### config.mk
export PLATFORM = ihp-sg13g2
export DESIGN_NAME = ans_rx_parse
export DESIGN_NICKNAME = d
export VERILOG_FILES = /design/src/rtl/ans_rx_parse_pkg.sv /design/src/rtl/ans_rx_parse_uart_rx.sv /design/src/rtl/ans_rx_parse.sv
export SDC_FILE = /design/constraint.sdc
export NUM_CORES = 1
export LEC_CHECK = 0
export BUFFER_PORTS_ARGS = -buffer_cell sg13g2_buf_1
export CAP_MARGIN = 40
export CORE_MARGIN = 20
export CORE_UTILIZATION = 55
export DETAILED_ROUTE_END_ITERATION = 16
export GPL_TIMING_DRIVEN = 0
export HOLD_SLACK_MARGIN = 0.1
export PLACE_DENSITY = 0.78
export RECOVER_POWER = 25
export SLEW_MARGIN = 15
export SYNTH_ARGS = -nofsm -noshare
export SYNTH_HDL_FRONTEND = slang
export SYNTH_HIERARCHICAL = 1
export SYNTH_SLANG_ARGS = --single-unit
### constraint.sdc
create_clock -name i_clk -period 1.8 [get_ports i_clk]
set_input_delay 0.18 -clock i_clk [delete_from_list [all_inputs] [get_ports i_clk]]
set_output_delay 0.18 -clock i_clk [all_outputs]
set_load 0.02 [all_outputs]
### src/rtl/ans_rx_parse_pkg.sv
// Shared constants for the phase/frequency ASCII report link (receiver and transmitter).
package ans_rx_parse_pkg;

  localparam logic [7:0] CHR_COMMA = 8'h2C;
  localparam logic [7:0] CHR_CR    = 8'h0D;
  localparam logic [7:0] CHR_LF    = 8'h0A;

  localparam int unsigned PH_W     = 29;
  localparam int unsigned FREQ_W   = 28;
  localparam int unsigned LINE_LEN = 45;

  localparam logic [2:0] ST_DATA = 3'd0;
  localparam logic [2:0] ST_SEP  = 3'd1;
  localparam logic [2:0] ST_CR   = 3'd2;
  localparam logic [2:0] ST_LF   = 3'd3;
  localparam logic [2:0] ST_SYNC = 3'd4;

endpackage

### src/rtl/ans_rx_parse_uart_rx.sv
// 8N1 UART receiver: mid-bit sampling, one-cycle byte strobe with framing-error flag.
module ans_rx_parse_uart_rx #(
  parameter int unsigned BAUD_DIV = 234
) (
  input  logic       i_clk,
  input  logic       i_rst_n,
  input  logic       i_rx,
  output logic [7:0] o_data,
  output logic       o_rxvalid,
  output logic       o_ferr
);

  localparam int unsigned CNT_W = $clog2(BAUD_DIV);
  localparam logic [CNT_W-1:0] CNT_FULL = CNT_W'(BAUD_DIV - 1);
  localparam logic [CNT_W-1:0] CNT_HALF = CNT_W'(BAUD_DIV / 2 - 1);

  localparam logic [1:0] RX_IDLE  = 2'd0;
  localparam logic [1:0] RX_START = 2'd1;
  localparam logic [1:0] RX_DATA  = 2'd2;
  localparam logic [1:0] RX_STOP  = 2'd3;

  logic             rx_s1, rx_s2, rx_d;
  logic [1:0]       state, state_nxt;
  logic [CNT_W-1:0] cnt, cnt_nxt;
  logic [2:0]       bitn, bitn_nxt;
  logic [7:0]       shreg, shreg_nxt;
  logic [7:0]       data_nxt;
  logic             valid_nxt, ferr_nxt;

  // Two-flop synchronizer plus one delayed copy for falling-edge detection
  always_ff @(posedge i_clk or negedge i_rst_n) begin
    if (!i_rst_n) begin
      rx_s1 <= 1'b1;
      rx_s2 <= 1'b1;
      rx_d  <= 1'b1;
    end else begin
      rx_s1 <= i_rx;
      rx_s2 <= rx_s1;
      rx_d  <= rx_s2;
    end
  end

  always_comb begin
    state_nxt = state;
    cnt_nxt   = cnt;
    bitn_nxt  = bitn;
    shreg_nxt = shreg;
    data_nxt  = o_data;
    valid_nxt = 1'b0;
    ferr_nxt  = 1'b0;
    case (state)
      RX_IDLE: begin
        // A real falling edge is required, so a held-low break is not re-read as a start bit
        if (rx_d && !rx_s2) begin
          state_nxt = RX_START;
          cnt_nxt   = '0;
        end
      end
      RX_START: begin
        if (cnt == CNT_HALF) begin
          cnt_nxt   = '0;
          bitn_nxt  = '0;
          state_nxt = rx_s2 ? RX_IDLE : RX_DATA;
        end else begin
          cnt_nxt = cnt + CNT_W'(1);
        end
      end
      RX_DATA: begin
        if (cnt == CNT_FULL) begin
          cnt_nxt   = '0;
          shreg_nxt = {rx_s2, shreg[7:1]};
          if (bitn == 3'd7) state_nxt = RX_STOP;
          else              bitn_nxt  = bitn + 3'd1;
        end else begin
          cnt_nxt = cnt + CNT_W'(1);
        end
      end
      default: begin
        if (cnt == CNT_FULL) begin
          cnt_nxt   = '0;
          data_nxt  = shreg;
          valid_nxt = 1'b1;
          ferr_nxt  = !rx_s2;
          state_nxt = RX_IDLE;
        end else begin
          cnt_nxt = cnt + CNT_W'(1);
        end
      end
    endcase
  end

  always_ff @(posedge i_clk or negedge i_rst_n) begin
    if (!i_rst_n) begin
      state     <= RX_IDLE;
      cnt       <= '0;
      bitn      <= '0;
      shreg     <= '0;
      o_data    <= '0;
      o_rxvalid <= 1'b0;
      o_ferr    <= 1'b0;
    end else begin
      state     <= state_nxt;
      cnt       <= cnt_nxt;
      bitn      <= bitn_nxt;
      shreg     <= shreg_nxt;
      o_data    <= data_nxt;
      o_rxvalid <= valid_nxt;
      o_ferr    <= ferr_nxt;
    end
  end

endmodule

### src/rtl/ans_rx_parse.sv
// Parses "P1,P2,P3,P4,F\r\n" report lines from the UART and commits valid lines atomically.
module ans_rx_parse
  import ans_rx_parse_pkg::*;
#(
  parameter int unsigned BAUD_DIV = 234,
  parameter int unsigned ERR_W    = 8
) (
  input  logic              i_clk,
  input  logic              i_rst_n,
  input  logic              i_uart_rx,
  output logic [PH_W-1:0]   o_ph1,
  output logic [PH_W-1:0]   o_ph2,
  output logic [PH_W-1:0]   o_ph3,
  output logic [PH_W-1:0]   o_ph4,
  output logic [FREQ_W-1:0] o_freq,
  output logic              o_valid,
  output logic              o_err,
  output logic [ERR_W-1:0]  o_err_cnt
);

  logic [7:0] rx_data;
  logic       rx_valid, rx_ferr;

  ans_rx_parse_uart_rx #(.BAUD_DIV(BAUD_DIV)) u_uart_rx (
    .i_clk     (i_clk),
    .i_rst_n   (i_rst_n),
    .i_rx      (i_uart_rx),
    .o_data    (rx_data),
    .o_rxvalid (rx_valid),
    .o_ferr    (rx_ferr)
  );

  // Returns {is_hex, nibble}
  function automatic logic [4:0] hex_dec(input logic [7:0] c);
    logic [4:0] r;
    r = '0;
    if (c >= 8'h30 && c <= 8'h39)      r = {1'b1, 4'(c - 8'h30)};
    else if (c >= 8'h41 && c <= 8'h46) r = {1'b1, 4'(c - 8'h37)};
    else if (c >= 8'h61 && c <= 8'h66) r = {1'b1, 4'(c - 8'h57)};
    return r;
  endfunction

  logic [2:0]                state, state_nxt;
  logic [2:0]                field, field_nxt;
  logic [2:0]                nib, nib_nxt;
  logic [3:0][PH_W-1:0]      sh_ph, sh_ph_nxt;
  logic [FREQ_W-1:0]         sh_freq, sh_freq_nxt;
  logic [3:0][PH_W-1:0]      ph_q;
  logic [4:0]                hex;
  logic                      commit, bad;

  always_comb begin
    state_nxt   = state;
    field_nxt   = field;
    nib_nxt     = nib;
    sh_ph_nxt   = sh_ph;
    sh_freq_nxt = sh_freq;
    commit      = 1'b0;
    bad         = 1'b0;
    hex         = hex_dec(rx_data);
    if (rx_valid) begin
      if (state == ST_SYNC) begin
        if (!rx_ferr && rx_data == CHR_LF) state_nxt = ST_DATA;
      end else if (rx_ferr) begin
        bad = 1'b1;
      end else if (rx_data == CHR_LF) begin
        if (state == ST_LF) commit = 1'b1;
        else                bad    = 1'b1;
      end else begin
        case (state)
          ST_DATA: begin
            // Phase fields are 29 bits, so their leading hex digit may only be 0 or 1
            if (!hex[4] || (field != 3'd4 && nib == 3'd0 && hex[3:1] != 3'd0)) begin
              bad = 1'b1;
            end else begin
              if (field == 3'd4) sh_freq_nxt = {sh_freq[FREQ_W-5:0], hex[3:0]};
              else sh_ph_nxt[field[1:0]] = {sh_ph[field[1:0]][PH_W-5:0], hex[3:0]};
              if (field != 3'd4 && nib == 3'd7)      state_nxt = ST_SEP;
              else if (field == 3'd4 && nib == 3'd6) state_nxt = ST_CR;
              else                                   nib_nxt   = nib + 3'd1;
            end
          end
          ST_SEP: begin
            if (rx_data == CHR_COMMA) begin
              field_nxt = field + 3'd1;
              nib_nxt   = '0;
              state_nxt = ST_DATA;
            end else begin
              bad = 1'b1;
            end
          end
          ST_CR: begin
            if (rx_data == CHR_CR) state_nxt = ST_LF;
            else                   bad       = 1'b1;
          end
          default: bad = 1'b1;
        endcase
      end
      if (commit) begin
        state_nxt = ST_DATA;
        field_nxt = '0;
        nib_nxt   = '0;
      end
      // An early LF already marks a line start, so only other errors need a resync
      if (bad) begin
        state_nxt = (!rx_ferr && rx_data == CHR_LF) ? ST_DATA : ST_SYNC;
        field_nxt = '0;
        nib_nxt   = '0;
      end
    end
  end

  always_ff @(posedge i_clk or negedge i_rst_n) begin
    if (!i_rst_n) begin
      state     <= ST_DATA;
      field     <= '0;
      nib       <= '0;
      sh_ph     <= '0;
      sh_freq   <= '0;
      ph_q      <= '0;
      o_freq    <= '0;
      o_valid   <= 1'b0;
      o_err     <= 1'b0;
      o_err_cnt <= '0;
    end else begin
      state   <= state_nxt;
      field   <= field_nxt;
      nib     <= nib_nxt;
      sh_ph   <= sh_ph_nxt;
      sh_freq <= sh_freq_nxt;
      o_valid <= commit;
      o_err   <= bad;
      if (commit) begin
        ph_q   <= sh_ph;
        o_freq <= sh_freq;
      end
      if (bad && o_err_cnt != '1) o_err_cnt <= o_err_cnt + ERR_W'(1);
    end
  end

  assign o_ph1 = ph_q[0];
  assign o_ph2 = ph_q[1];
  assign o_ph3 = ph_q[2];
  assign o_ph4 = ph_q[3];

endmodule

==> results of run 1 <==
cells in the final DEF, fill, tap and decap left out, drive strengths merged:
cell         netlist  routed
dfrbpq           341     341
inv               22      22
xor2               6       6
nand4             16      16
dlygate4sd3        0       1
and2              16      16
or2                2       2
mux4              25      25
and3               4       4
nand2b             8       8
buf               66     427
and4               4       4
a21o               4       4
nand3b             4       4
o21ai             33      33
nor2              17      17
nand3             28      28
mux2             307     307
nand2             24      24
nor4              11      11
nor3              11      11
nor2b              6       6
a221oi             4       4
a21oi             23      23
or3                4       4
a22oi              2       2
layout make-up:
class                      instances  area share, %
buffer                            65          2.953
clock buffer                      58          7.611
inverter                          22         0.3777
multi-input combinational        559          27.69
sequential                       341          52.71
timing repair buffer             305          8.664
cell families after synthesis:
| family | share of synthesized area [%] |
|---|---|
| DFF | 63.11 |
| buffers and inverters | 3.893 |
| AOI/OAI and AO/OA | 2.433 |
| xor gates and xnor gates | 0.3290 |
| and+or+nand+nor | 5.600 |
| muxes | 24.64 |
state kept, by name, indices dropped and copies added (netlist names), 8 cells and up:
signal            cells
u_uart_rx/cnt         8
o_ph4                29
u_uart_rx/o_data      8
u_uart_rx/shreg       8
o_ph2                29
o_err_cnt             8
o_ph1                29
sh_freq              28
o_freq               28
sh_ph               116
o_ph3                29
critical path, delay by kind of cell, from the launching register on:
family / cells / cell delay (ps)
AO/OA/AOI/OAI: 2 / 260
flip-flops: 1 / 200
multiplexers: 1 / 130
buffers and inverters: 8 / 750
AND/OR/NAND/NOR: 3 / 310
per-layer routing:
| metal | vias up | track usage [%] |
|---|---|---|
| Metal3 | 217 | 15.64 |
| Metal4 | 6 | 0.3255 |
| Metal1 | 4601 | - |
| Metal2 | 4358 | 23.44 |
| Metal5 | - | 0 |
timing repair:
action                                 in CTS  in global routing
hold buffers                                1                  0
gates cloned                                0                  0
pin swaps                                   4                 10
setup endpoints to repair                 238                181
setup buffers                               7                 30
resized for setup                          58                 37
endpoints found under the hold margin       1                  0
through the flow:
stage | util (%) | cell area, um^2 | total power, mW | std cells | hold slack [ps]
floorplan | - | 26470 | 10.57 | 988 | 183.6
finish | 67.23 | 31700 | 17.11 | 1350 | 191.6
CTS | 66.05 | 31150 | 17.13 | 1323 | 193.6
global route | 67.23 | 31700 | 17.43 | 1350 | 201.9
global placement | 58.53 | 27600 | 10.92 | 1144 | 184.8
detailed placement | 60.27 | 28420 | 10.74 | 1257 | 186.2
power by group through the flow:
| stage | Sequential [mW] | Combinational, mW | Clock [mW] |
|---|---|---|---|
| 6_report | 10.3 | 0.318 | 6.44 |
| 5_1_grt | 10.3 | 0.346 | 6.74 |
| 4_1_cts | 10.3 | 0.316 | 6.47 |
| 3_5_place_dp | 10.4 | 0.313 | 0 |
| 3_3_place_gp | 10.7 | 0.260 | 0 |
| 2_1_floorplan | 10.4 | 0.140 | 0 |
worst max-delay path by stage:
| stage | from | to | slack (ps) | cells after the start |
|---|---|---|---|---|
| 6_report | u_uart_rx/o_data[1] | sh_ph[50] | 30 | 14 |
| 5_1_grt | u_uart_rx/o_data[1] | sh_ph[110] | -80 | 14 |
| 4_1_cts | field[1] | sh_ph[82] | 10 | 7 |
| 3_5_place_dp | u_uart_rx/o_data[2] | sh_ph[20] | -720 | 13 |
| 3_3_place_gp | i_rst_n | o_freq[22] | -6440 | 1 |
| 2_1_floorplan | field[1] | sh_ph[102] | 350 | 5 |
==> impl_table.tex, run 1 <==
\begin{tabular}{lr}
\hline
Metric & Value \\
\hline
\multicolumn{2}{l}{\textbf{Synthesis}} \\
Cells taking the most area after synthesis & sg13g2\_dfrbpq\_1 63\%, sg13g2\_mux2\_1 21\%, sg13g2\_mux4\_1 3.6\%, sg13g2\_buf\_16 1.4\%, sg13g2\_o21ai\_1 1.1\% \\
Commonest cells in the netlist & 341 x sg13g2\_dfrbpq\_1, 307 x sg13g2\_mux2\_1, 34 x sg13g2\_buf\_1 \\
Most repeated cell in the gate-level netlist after synthesis & sg13g2\_dfrbpq\_1 \\
Largest area contributor in the synthesized netlist & sg13g2\_dfrbpq\_1 \\
Post-synth top flop & sg13g2\_dfrbpq\_1 \\
Number of warnings reported in the yosys synthesis log & 4 \\
Net count of the mapped netlist & slightly below 1,000 \\
Post-Syn Area & roughly 0.026 mm\^{}2 \\
Top cell type's share of synthesized area & a little over three fifths \\
Average size of a mapped cell & 26.79 um\^{}2 \\
Number of cells produced by synthesis & a little under 1,000 \\
Number of register bits inferred by synthesis & $\sim$340 \\
Sequential area share after synthesis & 63.11\% \\
Post-synthesis cell type count & 35 \\
\multicolumn{2}{l}{\textbf{Floorplanning}} \\
Die Ht & $\sim$260 um \\
DIE AREA & between 0.06 and 0.07 mm\^{}2 \\
Die boundary width & 259.4 um \\
Initial standard-cell utilization of the core & a little under three fifths \\
Number of well taps & 0 \\
Floorplan row count & 57 \\
Core footprint & around 0.047 mm\^{}2 \\
IO Pins & between 150 and 200 \\
\multicolumn{2}{l}{\textbf{Route}} \\
Residual antenna-violating net count after detailed routing & 0 \\
DRC violation total after the first TritonRoute iteration & 440 \\
Remaining routing DRC violations & 0 \\
Final wirelength & around 51 mm \\
Number of vias per cell after detailed routing & around 6.8 \\
Initial DRT Pass Iterations & 4 \\
Metal2 Routed Length & approximately 27 mm \\
Amount of wire on Metal4 after detailed routing & about 1.4 mm \\
Metal3 WL & between 20 and 25 mm \\
Wire length per cell after detailed routing & $\sim$38 um \\
Topmost layer with routed signal wires & Metal5 \\
Total number of vias & roughly 9,000 \\
\multicolumn{2}{l}{\textbf{Final layout}} \\
Number of nets in the layout & roughly 1,300 \\
Area used by sequential logic in the layout & around 0.017 mm\^{}2 \\
Antenna fix cells & 0 \\
Synth-to-layout area growth & 19.77\% \\
Area used by multi-input combinational logic & approximately 0.009 mm\^{}2 \\
Share of cells above drive strength 1 & a little over a tenth \\
Total of fill cells in the finished design & about 1,900 \\
\multicolumn{2}{l}{\textbf{Worst setup path}} \\
Cell Chain, Critical Path & buf\_2 > buf\_4 > or2\_1 > nor2\_2 > o21ai\_1 > a221oi\_1 > buf\_2 > nand3b\_1 > buf\_4 > buf\_16 > buf\_16 > buf\_16 > buf\_16 > mux2\_1 \\
Crit end category & flop \\
Number of cells on the worst reg-to-reg path & 14 \\
Setup slack on the worst flop-to-flop path & 30 ps \\
Cell mode on critical path & sg13g2\_buf\_16 \\
Critical path start-end classification & reg2reg \\
Arrival time at the worst endpoint & roughly 2000 ps \\
Terminus of the critical flop-to-flop path & sh\_ph[50] \\
Worst reg2reg startpoint & u\_uart\_rx/o\_data[1] \\
Slowest stage delay, CP & 200 ps \\
Crit path max-delay cell type & sg13g2\_dfrbpq\_2 \\
Maximum fanout along the worst path & 8 \\
Required @ worst endpoint & $\sim$2000 ps \\
Kind of launch point of the worst setup path & flop \\
\multicolumn{2}{l}{\textbf{Pwr}} \\
Internal portion of total power & 14.67 mW \\
Sequential Power Share & around three fifths \\
Sw power & $\sim$2.4 mW \\
Switching fraction of total power & between 10 and 15\% \\
Maximum vdd drop & between 10 and 15 mV \\
Clock power share & approximately 38\% \\
Pwr dens & 539.5 mW/mm\^{}2 \\
Leakage power figure & 1240 nW \\
Logic gate share of total power & 1.9\% \\
\multicolumn{2}{l}{\textbf{Run}} \\
Max-Cap Viols & 0 \\
\multicolumn{2}{l}{\textbf{STA}} \\
Fin crit share & a little over nine tenths \\
Clock skew after layout & between 10 and 15 ps \\
Max-slew violation count & 0 \\
Min Tclk post-route & roughly 1800 ps \\
Final setup margin & $\sim$35 ps \\
Unrepaired setup endpoints after global routing & true \\
Worst-Margin Slew & 405.9 ps \\
Number of max-fanout violations in the final report & 0 \\
Total Negative Setup Slacks & 0 ps \\
Final setup fails & 0 \\
Max Clock Freq & 566.4 MHz \\
Hold Vio Cnt, Final & 0 \\
Slew Limit Headroom & between 80\% and 90\% \\
\multicolumn{2}{l}{\textbf{Clocking}} \\
Clk buf depth & 3 \\
TritonCTS clock tree & built \\
Number of sinks handled by clock tree synthesis & about 340 \\
Clock network latency to the later pin of the worst-skew pair & $\sim$320 ps \\
CTS H-Tree Depth & 3 \\
Clk pin slew, worst setup/hold paths & roughly 30 ps \\
TritonCTS buffer count & 52 \\
Cell at the root of the clock tree & sg13g2\_buf\_8 \\
\multicolumn{2}{l}{\textbf{Global routing}} \\
Wire length of the first global-routing pass & roughly 75 mm \\
Antenna violations before repair & 0 \\
Overflow after GRT & 0 \\
Maximum number of pins on one net before global-route repair & 9 \\
Vias in the first global route & around 9,700 \\
GRT Total Usage & 9.644\% \\
\multicolumn{2}{l}{\textbf{Run status}} \\
Result of the run & finished clean \\
\multicolumn{2}{l}{\textbf{Min path}} \\
Min-Delay Path Depth & 0 \\
Worst hold path type & reg2reg \\
Hold Path Sink & u\_uart\_rx/rx\_s2 \\
Source of the worst hold timing path & u\_uart\_rx/rx\_s1 \\
\multicolumn{2}{l}{\textbf{Placed design}} \\
HPWL Detailed & about 37 mm \\
Routability cong. & about 0.53 \\
I/O Buffers & approximately 160 \\
Setup slack after placement & -718.8 ps \\
\hline
\end{tabular}
Power figures use the tool's default switching activity.
==> inputs of run 2 (changes only) <==
- HOLD_SLACK_MARGIN: 0.1 -> not set
- REMOVE_ABC_BUFFERS: not set -> 1
==> run 2 against run 1 <==
Compared with the run above:
- cell area fell by 3.0%
- sequential share of layout area rose by 1.7 points
- core utilization fell by 2.0 points
- routed wire length fell by 9.2%
- clock power barely moved
- sequential power barely moved
- cell count fell by 3.6%
- register-to-register slack improved by 70 ps
- critical endpoint is now o_ph3[2]
==> impl_table.tex, run 2 (synthesis results as in run 1) <==
\begin{tabular}{lr}
\hline
Metric & Value \\
\hline
\multicolumn{2}{l}{\textbf{Placed design}} \\
I/O Buffers & 156 (unchanged) \\
Routability cong. & 0.5342 (was 0.5306) \\
HPWL Detailed & 34.21 mm (was 37.30 mm) \\
Placed Instance Area & 0.02774 mm\^{}2 (was 0.02842 mm\^{}2) \\
Post-placement cell count & 1,222 (was 1,257) \\
\multicolumn{2}{l}{\textbf{Clocking}} \\
TritonCTS clock tree & built (unchanged) \\
Cell at the root of the clock tree & sg13g2\_buf\_8 (unchanged) \\
CTS H-Tree Depth & 3 (unchanged) \\
TritonCTS buffer count & 52 (unchanged) \\
Clk buf depth & 3 (unchanged) \\
Number of sinks handled by clock tree synthesis & 341 (unchanged) \\
Clk pin slew, worst setup/hold paths & 30 ps (about the same) \\
Clock network latency to the later pin of the worst-skew pair & 320 ps (about the same) \\
\multicolumn{2}{l}{\textbf{Floorplanning}} \\
Die Ht & 259.4 um (unchanged) \\
IO Pins & 157 (unchanged) \\
Number of well taps & 0 (unchanged) \\
Initial standard-cell utilization of the core & 56.13\% (unchanged) \\
Core footprint & 0.04716 mm\^{}2 (unchanged) \\
Die boundary width & 259.4 um (unchanged) \\
DIE AREA & 0.06728 mm\^{}2 (unchanged) \\
Floorplan row count & 57 (unchanged) \\
\multicolumn{2}{l}{\textbf{Run}} \\
Max-Cap Viols & 0 (unchanged) \\
\multicolumn{2}{l}{\textbf{STA}} \\
Number of max-fanout violations in the final report & 0 (unchanged) \\
Max-slew violation count & 0 (unchanged) \\
Hold Vio Cnt, Final & 0 (unchanged) \\
Fin crit share & 94.01\% (was 98.08\%) \\
Min Tclk post-route & 1692 ps (was 1765 ps) \\
Worst-Margin Slew & 446.1 ps (was 405.9 ps) \\
Final setup fails & 0 (unchanged) \\
Slew Limit Headroom & 82.21\% (was 83.81\%) \\
Clock skew after layout & 6.285 ps (was 10.94 ps) \\
Total Negative Setup Slacks & 0 ps (unchanged) \\
Max Clock Freq & 590.9 MHz (was 566.4 MHz) \\
\multicolumn{2}{l}{\textbf{Worst setup path}} \\
Slowest stage delay, CP & 210 ps (was 200 ps) \\
Number of cells on the worst reg-to-reg path & 10 (was 14) \\
Crit path max-delay cell type & sg13g2\_buf\_1 (was sg13g2\_dfrbpq\_2) \\
Arrival time at the worst endpoint & 1890 ps (was 1960 ps) \\
Critical path start-end classification & reg2reg (unchanged) \\
Crit end category & flop (unchanged) \\
Kind of launch point of the worst setup path & flop (unchanged) \\
Required @ worst endpoint & 2000 ps (about the same) \\
Cell Chain, Critical Path & buf\_1 > buf\_4 > inv\_1 > nor4\_2 > nand3\_1 > buf\_4 > buf\_1 > buf\_1 > buf\_2 > mux2\_1 (was buf\_2 > buf\_4 > or2\_1 > nor2\_2 > o21ai\_1 > a221oi\_1 > buf\_2 > nand3b\_1 > buf\_4 > buf\_16 > buf\_16 > buf\_16 > buf\_16 > mux2\_1) \\
Maximum fanout along the worst path & 8 (unchanged) \\
Cell mode on critical path & sg13g2\_buf\_1 (was sg13g2\_buf\_16) \\
\multicolumn{2}{l}{\textbf{Global routing}} \\
Maximum number of pins on one net before global-route repair & 9 (unchanged) \\
GRT Total Usage & 8.917\% (was 9.644\%) \\
Antenna violations before repair & 0 (unchanged) \\
Vias in the first global route & 9,488 (was 9,667) \\
Wire length of the first global-routing pass & 71.19 mm (was 75.32 mm) \\
Overflow after GRT & 0 (unchanged) \\
\multicolumn{2}{l}{\textbf{Route}} \\
Remaining routing DRC violations & 0 (unchanged) \\
Total number of vias & 8,761 (was 9,182) \\
Residual antenna-violating net count after detailed routing & 0 (unchanged) \\
Wire length per cell after detailed routing & 35.63 um (was 37.84 um) \\
DRC violation total after the first TritonRoute iteration & 431 (was 440) \\
Number of vias per cell after detailed routing & 6.729 (was 6.801) \\
Initial DRT Pass Iterations & 4 (unchanged) \\
Final wirelength & 46.39 mm (was 51.08 mm) \\
\multicolumn{2}{l}{\textbf{Final layout}} \\
Total of fill cells in the finished design & 1,989 (was 1,918) \\
Register with the highest flop count & sh\_ph (unchanged) \\
Synth-to-layout area growth & 16.13\% (was 19.77\%) \\
Area used by sequential logic in the layout & 0.01671 mm\^{}2 (about the same) \\
Commonest non-fill, non-tap cell in the layout & sg13g2\_dfrbpq\_1 (unchanged) \\
Most used cells in the layout excluding fill and tap cells & 337 x sg13g2\_dfrbpq\_1, 307 x sg13g2\_mux2\_1, 270 x sg13g2\_buf\_1, 48 x sg13g2\_buf\_16, 33 x sg13g2\_o21ai\_1 (was 338 x sg13g2\_dfrbpq\_1, 307 x sg13g2\_mux2\_1, 300 x sg13g2\_buf\_1, 65 x sg13g2\_buf\_16, 33 x sg13g2\_o21ai\_1) \\
Area of all placed cells without fillers & 0.03074 mm\^{}2 (was 0.03170 mm\^{}2) \\
Number of flip-flops in the largest register & 116 (unchanged) \\
Share of cells above drive strength 1 & 9.524\% (was 10.67\%) \\
Antenna fix cells & 0 (unchanged) \\
Number of nets in the layout & 1,301 (was 1,349) \\
Post-Layout Cell Count & 1,302 (was 1,350) \\
Area used by multi-input combinational logic & 0.008762 mm\^{}2 (was 0.008778 mm\^{}2) \\
\multicolumn{2}{l}{\textbf{Pwr}} \\
Pwr dens & 554.7 mW/mm\^{}2 (was 539.5 mW/mm\^{}2) \\
Leakage power figure & 1280 nW (was 1240 nW) \\
Maximum vdd drop & 9.992 mV (was 12.01 mV) \\
\multicolumn{2}{l}{\textbf{Run status}} \\
Result of the run & finished clean (unchanged) \\
\multicolumn{2}{l}{\textbf{Min path}} \\
Min-Delay Path Depth & 0 (unchanged) \\
Worst hold path type & reg2reg (unchanged) \\
\hline
\end{tabular}
==> run 2: changes by cell type in the layout (fill, tap and decap cells not counted), moves of 2 or more <==
cell and change:
sg13g2_buf_16 -17, sg13g2_buf_1 -30, sg13g2_nor2_1 +2, sg13g2_nor2_2 -2, sg13g2_buf_8 +6, sg13g2_buf_4 -7
==> run 2: layout make-up <==
| class | instances | area share, % |
|---|---|---|
| flip-flops and latches | 341 | 54.36 |
| multi-input cells | 559 | 28.50 |
| clock buffers | 58 | 7.850 |
| inverters | 22 | 0.3895 |
| repair buffers | 322 | 8.895 |
==> run 2: where the power goes <==
| group | switching [mW] | internal, mW | total (mW) |
|---|---|---|---|
| combinational | 0.206 | 0.0801 | 0.286 |
| clock | 2.16 | 4.26 | 6.42 |
| sequential | 0.0386 | 10.3 | 10.4 |
| total | 2.40 | 14.6 | 17.1 |
==> run 2: final timing paths <==
| check | from | endpoint | slack, ps |
|---|---|---|---|
| setup / recovery | state[1] | o_ph3[2] | 110 |
| setup reg to reg | state[1] | o_ph3[2] | 110 |
| hold reg to reg | u_uart_rx/rx_s1 | u_uart_rx/rx_s2 | 190 |
| max in group asynchronous | i_rst_n | sh_ph[52] | 430 |
| min in group asynchronous | i_rst_n | sh_ph[87] | 450 |
| hold / removal | u_uart_rx/rx_s1 | u_uart_rx/rx_s2 | 190 |
==> run 2: metal layers <==
metal / share of wire [%] / vias up / wire (um) / track usage, %
Metal3: 45 / 134 / 20930 / 14.35
Metal5: 0 / - / 0 / 0
Metal2: 53 / 4116 / 24820 / 22.13
Metal4: 1.4 / 0 / 642 / 0
Metal1: - / 4511 / - / -
==> run 2: what timing repair did <==
action,CTS,global route
hold endpoints to repair,1,0
hold buffers,1,0
setup endpoints to repair,244,173
pin swaps,8,6
setup buffers,14,13
gates resized for setup,56,35
gates cloned,0,0
==> run 2: metrics by stage <==
stage	setup WS (ps)	util [%]	total power, mW	hold WS (ps)
after global placement	-6493	56.60	10.90	185.7
final	107.8	65.19	17.05	192.4
after detailed placement	-942.1	58.82	10.72	186.0
after global routing	-13.16	65.19	17.37	194.0
after floorplan	-3970	-	10.54	183.6
after CTS	1.621	64.63	17.08	193.0
==> run 2: worst max-delay path, delay by kind of cell, from the launching register on <==
kind                   cells  cell delay (ps)
buffers and inverters      7              950
muxes                      1              160
DFF                        1              160
and+or+nand+nor            2              300
==> inputs of run 3 (changes only) <==
- ABC_AREA: not set -> 1
==> run 3 against run 2 <==
Compared with the run above:
- clock power increased by 0.6%
- critical path type unchanged
- core utilization increased by 1.0 points
- sequential power about the same
- via count increased by 35%
- largest cell class unchanged
- die area increased by 2.5%
==> impl_table.tex, run 3 <==
\begin{tabular}{lr}
\hline
Metric & Value \\
\hline
\multicolumn{2}{l}{\textbf{Floorplanning}} \\
DIE AREA & 0.06898 mm\^{}2 (was 0.06728 mm\^{}2) \\
IO Pins & 157 (unchanged) \\
Initial standard-cell utilization of the core & 55.95\% (was 56.13\%) \\
Die Ht & 262.6 um (was 259.4 um) \\
Die boundary width & 262.6 um (was 259.4 um) \\
Core footprint & 0.04872 mm\^{}2 (was 0.04716 mm\^{}2) \\
Floorplan row count & 58 (was 57) \\
Number of well taps & 0 (unchanged) \\
\multicolumn{2}{l}{\textbf{Synthesis}} \\
Number of register bits inferred by synthesis & 341 (unchanged) \\
Cells taking the most area after synthesis & sg13g2\_dfrbpq\_1 61\%, sg13g2\_nand2\_1 8.0\%, sg13g2\_o21ai\_1 6.5\%, sg13g2\_a21oi\_2 4.3\%, sg13g2\_nor2\_1 3.6\% (was sg13g2\_dfrbpq\_1 63\%, sg13g2\_mux2\_1 21\%, sg13g2\_mux4\_1 3.6\%, sg13g2\_buf\_16 1.4\%, sg13g2\_o21ai\_1 1.1\%) \\
Commonest cells in the netlist & 341 x sg13g2\_dfrbpq\_1, 302 x sg13g2\_nand2\_1, 195 x sg13g2\_o21ai\_1 (was 341 x sg13g2\_dfrbpq\_1, 307 x sg13g2\_mux2\_1, 34 x sg13g2\_buf\_1) \\
Most repeated cell in the gate-level netlist after synthesis & sg13g2\_dfrbpq\_1 (unchanged) \\
Post-Syn Area & 0.02726 mm\^{}2 (was 0.02647 mm\^{}2) \\
Largest area contributor in the synthesized netlist & sg13g2\_dfrbpq\_1 (unchanged) \\
Top cell type's share of synthesized area & 61.28\% (was 63.11\%) \\
Post-synth top flop & sg13g2\_dfrbpq\_1 (unchanged) \\
Post-synthesis cell type count & 32 (was 35) \\
Number of warnings reported in the yosys synthesis log & 4 (unchanged) \\
Number of cells produced by synthesis & 1,524 (was 988) \\
Sequential area share after synthesis & 61.28\% (was 63.11\%) \\
Average size of a mapped cell & 17.89 um\^{}2 (was 26.79 um\^{}2) \\
\multicolumn{2}{l}{\textbf{STA}} \\
Max Clock Freq & 559.4 MHz (was 590.9 MHz) \\
Slew Limit Headroom & 87.18\% (was 82.21\%) \\
Fin crit share & 99.32\% (was 94.01\%) \\
Final setup fails & 0 (unchanged) \\
Tightest hold margin & 191.6 ps (was 192.4 ps) \\
Clock skew after layout & 11.18 ps (was 6.285 ps) \\
Final setup margin & 12.28 ps (was 107.8 ps) \\
Max-slew violation count & 0 (unchanged) \\
Min Tclk post-route & 1788 ps (was 1692 ps) \\
Hold Vio Cnt, Final & 0 (unchanged) \\
Worst-Margin Slew & 321.4 ps (was 446.1 ps) \\
Number of max-fanout violations in the final report & 0 (unchanged) \\
Total Negative Setup Slacks & 0 ps (unchanged) \\
Unrepaired setup endpoints after global routing & true \\
\multicolumn{2}{l}{\textbf{Clocking}} \\
Number of sinks handled by clock tree synthesis & 341 (unchanged) \\
Clock network latency to the later pin of the worst-skew pair & 320 ps (about the same) \\
Clk buf depth & 3 (unchanged) \\
TritonCTS clock tree & built (unchanged) \\
TritonCTS buffer count & 52 (unchanged) \\
CTS H-Tree Depth & 3 (unchanged) \\
Cell at the root of the clock tree & sg13g2\_buf\_8 (unchanged) \\
Clk pin slew, worst setup/hold paths & 30 ps (about the same) \\
\multicolumn{2}{l}{\textbf{Route}} \\
Residual antenna-violating net count after detailed routing & 0 (unchanged) \\
DRC violation total after the first TritonRoute iteration & 664 (was 431) \\
Number of vias per cell after detailed routing & 6.281 (was 6.729) \\
Initial DRT Pass Iterations & 5 (was 4) \\
Final wirelength & 54.71 mm (was 46.39 mm) \\
Wire length per cell after detailed routing & 29.15 um (was 35.63 um) \\
Total number of vias & 11,790 (was 8,761) \\
Amount of wire on Metal4 after detailed routing & 1.731 mm (was 642 um) \\
Remaining routing DRC violations & 0 (unchanged) \\
Metal3 WL & 22.89 mm (was 20.93 mm) \\
Metal2 Routed Length & 30.07 mm (was 24.82 mm) \\
\multicolumn{2}{l}{\textbf{Worst setup path}} \\
WP buf/inv & 5 (was 7) \\
Kind of launch point of the worst setup path & flop (unchanged) \\
Cell mode on critical path & sg13g2\_nand2\_1 (was sg13g2\_buf\_1) \\
Slowest stage delay, CP & 220 ps (was 210 ps) \\
Required @ worst endpoint & 1990 ps (was 2000 ps) \\
Maximum fanout along the worst path & 8 (unchanged) \\
Critical Path Source & u\_uart\_rx/o\_data[6] (was state[1]) \\
Crit end category & flop (unchanged) \\
Largest delay contributor family on the critical path & simple AND/OR/NAND/NOR gates (was buffers and inverters) \\
Arrival time at the worst endpoint & 1980 ps (was 1890 ps) \\
Worst reg2reg startpoint & u\_uart\_rx/o\_data[6] (was state[1]) \\
Crit path max-delay cell type & sg13g2\_dfrbpq\_1 (was sg13g2\_buf\_1) \\
Cell Chain, Critical Path & inv\_1 > nand2\_1 > nor2\_2 > nand2\_1 > nand2\_1 > nand2\_2 > nand3\_1 > nand2\_1 > nand3\_1 > nor4\_2 > buf\_2 > nand2\_2 > buf\_4 > buf\_4 > buf\_4 > nor2\_1 > a21oi\_2 (was buf\_1 > buf\_4 > inv\_1 > nor4\_2 > nand3\_1 > buf\_4 > buf\_1 > buf\_1 > buf\_2 > mux2\_1) \\
Critical path start-end classification & reg2reg (unchanged) \\
\multicolumn{2}{l}{\textbf{Pwr}} \\
Clock power share & 37.3\% (was 37.6\%) \\
Sw power & 2.595 mW (was 2.401 mW) \\
Internal portion of total power & 14.75 mW (was 14.65 mW) \\
Maximum vdd drop & 15.96 mV (was 9.992 mV) \\
Pwr dens & 537.6 mW/mm\^{}2 (was 554.7 mW/mm\^{}2) \\
Leakage power figure & 1273 nW (was 1280 nW) \\
Switching fraction of total power & 14.96\% (was 14.08\%) \\
Sequential Power Share & 60.1\% (was 60.7\%) \\
Logic gate share of total power & 2.7\% (was 1.7\%) \\
\multicolumn{2}{l}{\textbf{Placed design}} \\
HPWL Detailed & 40.00 mm (was 34.21 mm) \\
I/O Buffers & 156 (unchanged) \\
Placed Instance Area & 0.02856 mm\^{}2 (was 0.02774 mm\^{}2) \\
Setup slack after placement & -724.5 ps (was -942.1 ps) \\
Routability cong. & 0.5019 (was 0.5342) \\
\multicolumn{2}{l}{\textbf{Global routing}} \\
Vias in the first global route & 11,860 (was 9,488) \\
Wire length of the first global-routing pass & 83.43 mm (was 71.19 mm) \\
GRT Total Usage & 10.15\% (was 8.917\%) \\
Overflow after GRT & 0 (unchanged) \\
Antenna violations before repair & 0 (unchanged) \\
Maximum number of pins on one net before global-route repair & 9 (unchanged) \\
\multicolumn{2}{l}{\textbf{Final layout}} \\
Number of flip-flops in the largest register & 116 (unchanged) \\
Post-layout util & 66.22\% (was 65.19\%) \\
Area of all placed cells without fillers & 0.03227 mm\^{}2 (was 0.03074 mm\^{}2) \\
Most used cells in the layout excluding fill and tap cells & 335 x sg13g2\_dfrbpq\_1, 298 x sg13g2\_nand2\_1, 289 x sg13g2\_buf\_1, 195 x sg13g2\_o21ai\_1, 179 x sg13g2\_inv\_1 (was 337 x sg13g2\_dfrbpq\_1, 307 x sg13g2\_mux2\_1, 270 x sg13g2\_buf\_1, 48 x sg13g2\_buf\_16, 33 x sg13g2\_o21ai\_1) \\
Share of cells above drive strength 1 & 16.30\% (was 9.524\%) \\
Number of nets in the layout & 1,876 (was 1,301) \\
Register with the highest flop count & sh\_ph (unchanged) \\
Antenna fix cells & 0 (unchanged) \\
Synth-to-layout area growth & 18.36\% (was 16.13\%) \\
Commonest non-fill, non-tap cell in the layout & sg13g2\_dfrbpq\_1 (unchanged) \\
\multicolumn{2}{l}{\textbf{Run status}} \\
Result of the run & finished clean (unchanged) \\
\multicolumn{2}{l}{\textbf{Min path}} \\
Source of the worst hold timing path & u\_uart\_rx/rx\_s1 (unchanged) \\
Worst hold path type & reg2reg (unchanged) \\
\multicolumn{2}{l}{\textbf{Run}} \\
Max-Cap Viols & 0 (unchanged) \\
\hline
\end{tabular}
==> run 3: cell types whose count changed in the layout (fill, tap and decap cells not counted), moves of 33 or more <==
| cell | delta |
|---|---|
| sg13g2_mux2_1 | -291 |
| sg13g2_nor2_2 | +33 |
| sg13g2_o21ai_1 | +162 |
| sg13g2_a21oi_2 | +80 |
| sg13g2_nor2_1 | +94 |
| sg13g2_a22oi_1 | +48 |
| sg13g2_inv_1 | +157 |
| sg13g2_nand2_1 | +275 |
==> run 3: area by class of cell <==
type	instances	area (um^2)
sequential	341	16720
multi-input combinational	915	8506
clock buffer	58	2413
timing repair buffer	373	3563
inverter	190	1069
fill	2198	16460
==> run 3: kinds of logic after synthesis <==
family	after synthesis	share of synthesized area, %
buffers and inverters	268	8.014
and+or+nand+nor	521	14.82
AOI/OAI and AO/OA	364	14.07
muxes	16	1.065
DFF	341	61.28
xor gates and xnor gates	14	0.7455
==> run 3: timing repair <==
action                     4_1_cts  5_1_grt
setup buffers                   19       21
hold buffers                     1        0
pin swaps                        5       10
setup endpoints to repair      243      204
hold endpoints to repair         1        0
resized for setup              130       71
==> run 3: worst register-to-register path, stage delays in order (launching register included) <==
cell and delay [ps]:
sg13g2_dfrbpq_1 220, sg13g2_inv_1 60, sg13g2_nand2_1 70, sg13g2_nor2_2 70, sg13g2_nand2_1 80, sg13g2_nand2_1 80
sg13g2_nand2_2 40, sg13g2_nand3_1 80, sg13g2_nand2_1 60, sg13g2_nand3_1 110, sg13g2_nor4_2 110, sg13g2_buf_2 140
sg13g2_nand2_2 70, sg13g2_buf_4 100, sg13g2_buf_4 100, sg13g2_buf_4 130, sg13g2_nor2_1 110, sg13g2_a21oi_2 50
==> run 3: per-layer routing <==
metal   part of all wire (%)  global-route usage [%]
Metal5                 0.035                       0
Metal4                   3.2                  0.2768
Metal3                    42                   15.20
Metal2                    55                   26.35
==> run 3: power by group through the flow <==
| stage | clock network [mW] | registers [mW] | logic [mW] |
|---|---|---|---|
| floorplan | 0 | 10.5 | 0.258 |
| global placement | 0 | 10.7 | 0.400 |
| detailed placement | 0 | 10.5 | 0.452 |
| CTS | 6.48 | 10.4 | 0.459 |
| global route | 6.76 | 10.4 | 0.517 |
| finish | 6.46 | 10.4 | 0.464 |
==> run 3: path summary, 6_finish.rpt <==
kind / cells after the start / to / slack [ps]
worst min register to register: 0 / u_uart_rx/rx_s2 / 190
max in group asynchronous: 6 / o_ph1[1] / 520
worst max register to register: 17 / sh_ph[23] / 10
worst max-delay path: 17 / sh_ph[23] / 10
worst min-delay path: 0 / u_uart_rx/rx_s2 / 190
min in group asynchronous: 3 / sh_ph[50] / 440
==> run 3: through the flow <==
step	power, mW	instances
2_1_floorplan	10.75	1446
3_3_place_gp	11.14	1602
3_5_place_dp	10.96	1779
4_1_cts	17.36	1856
5_1_grt	17.69	1877
6_report	17.35	1877
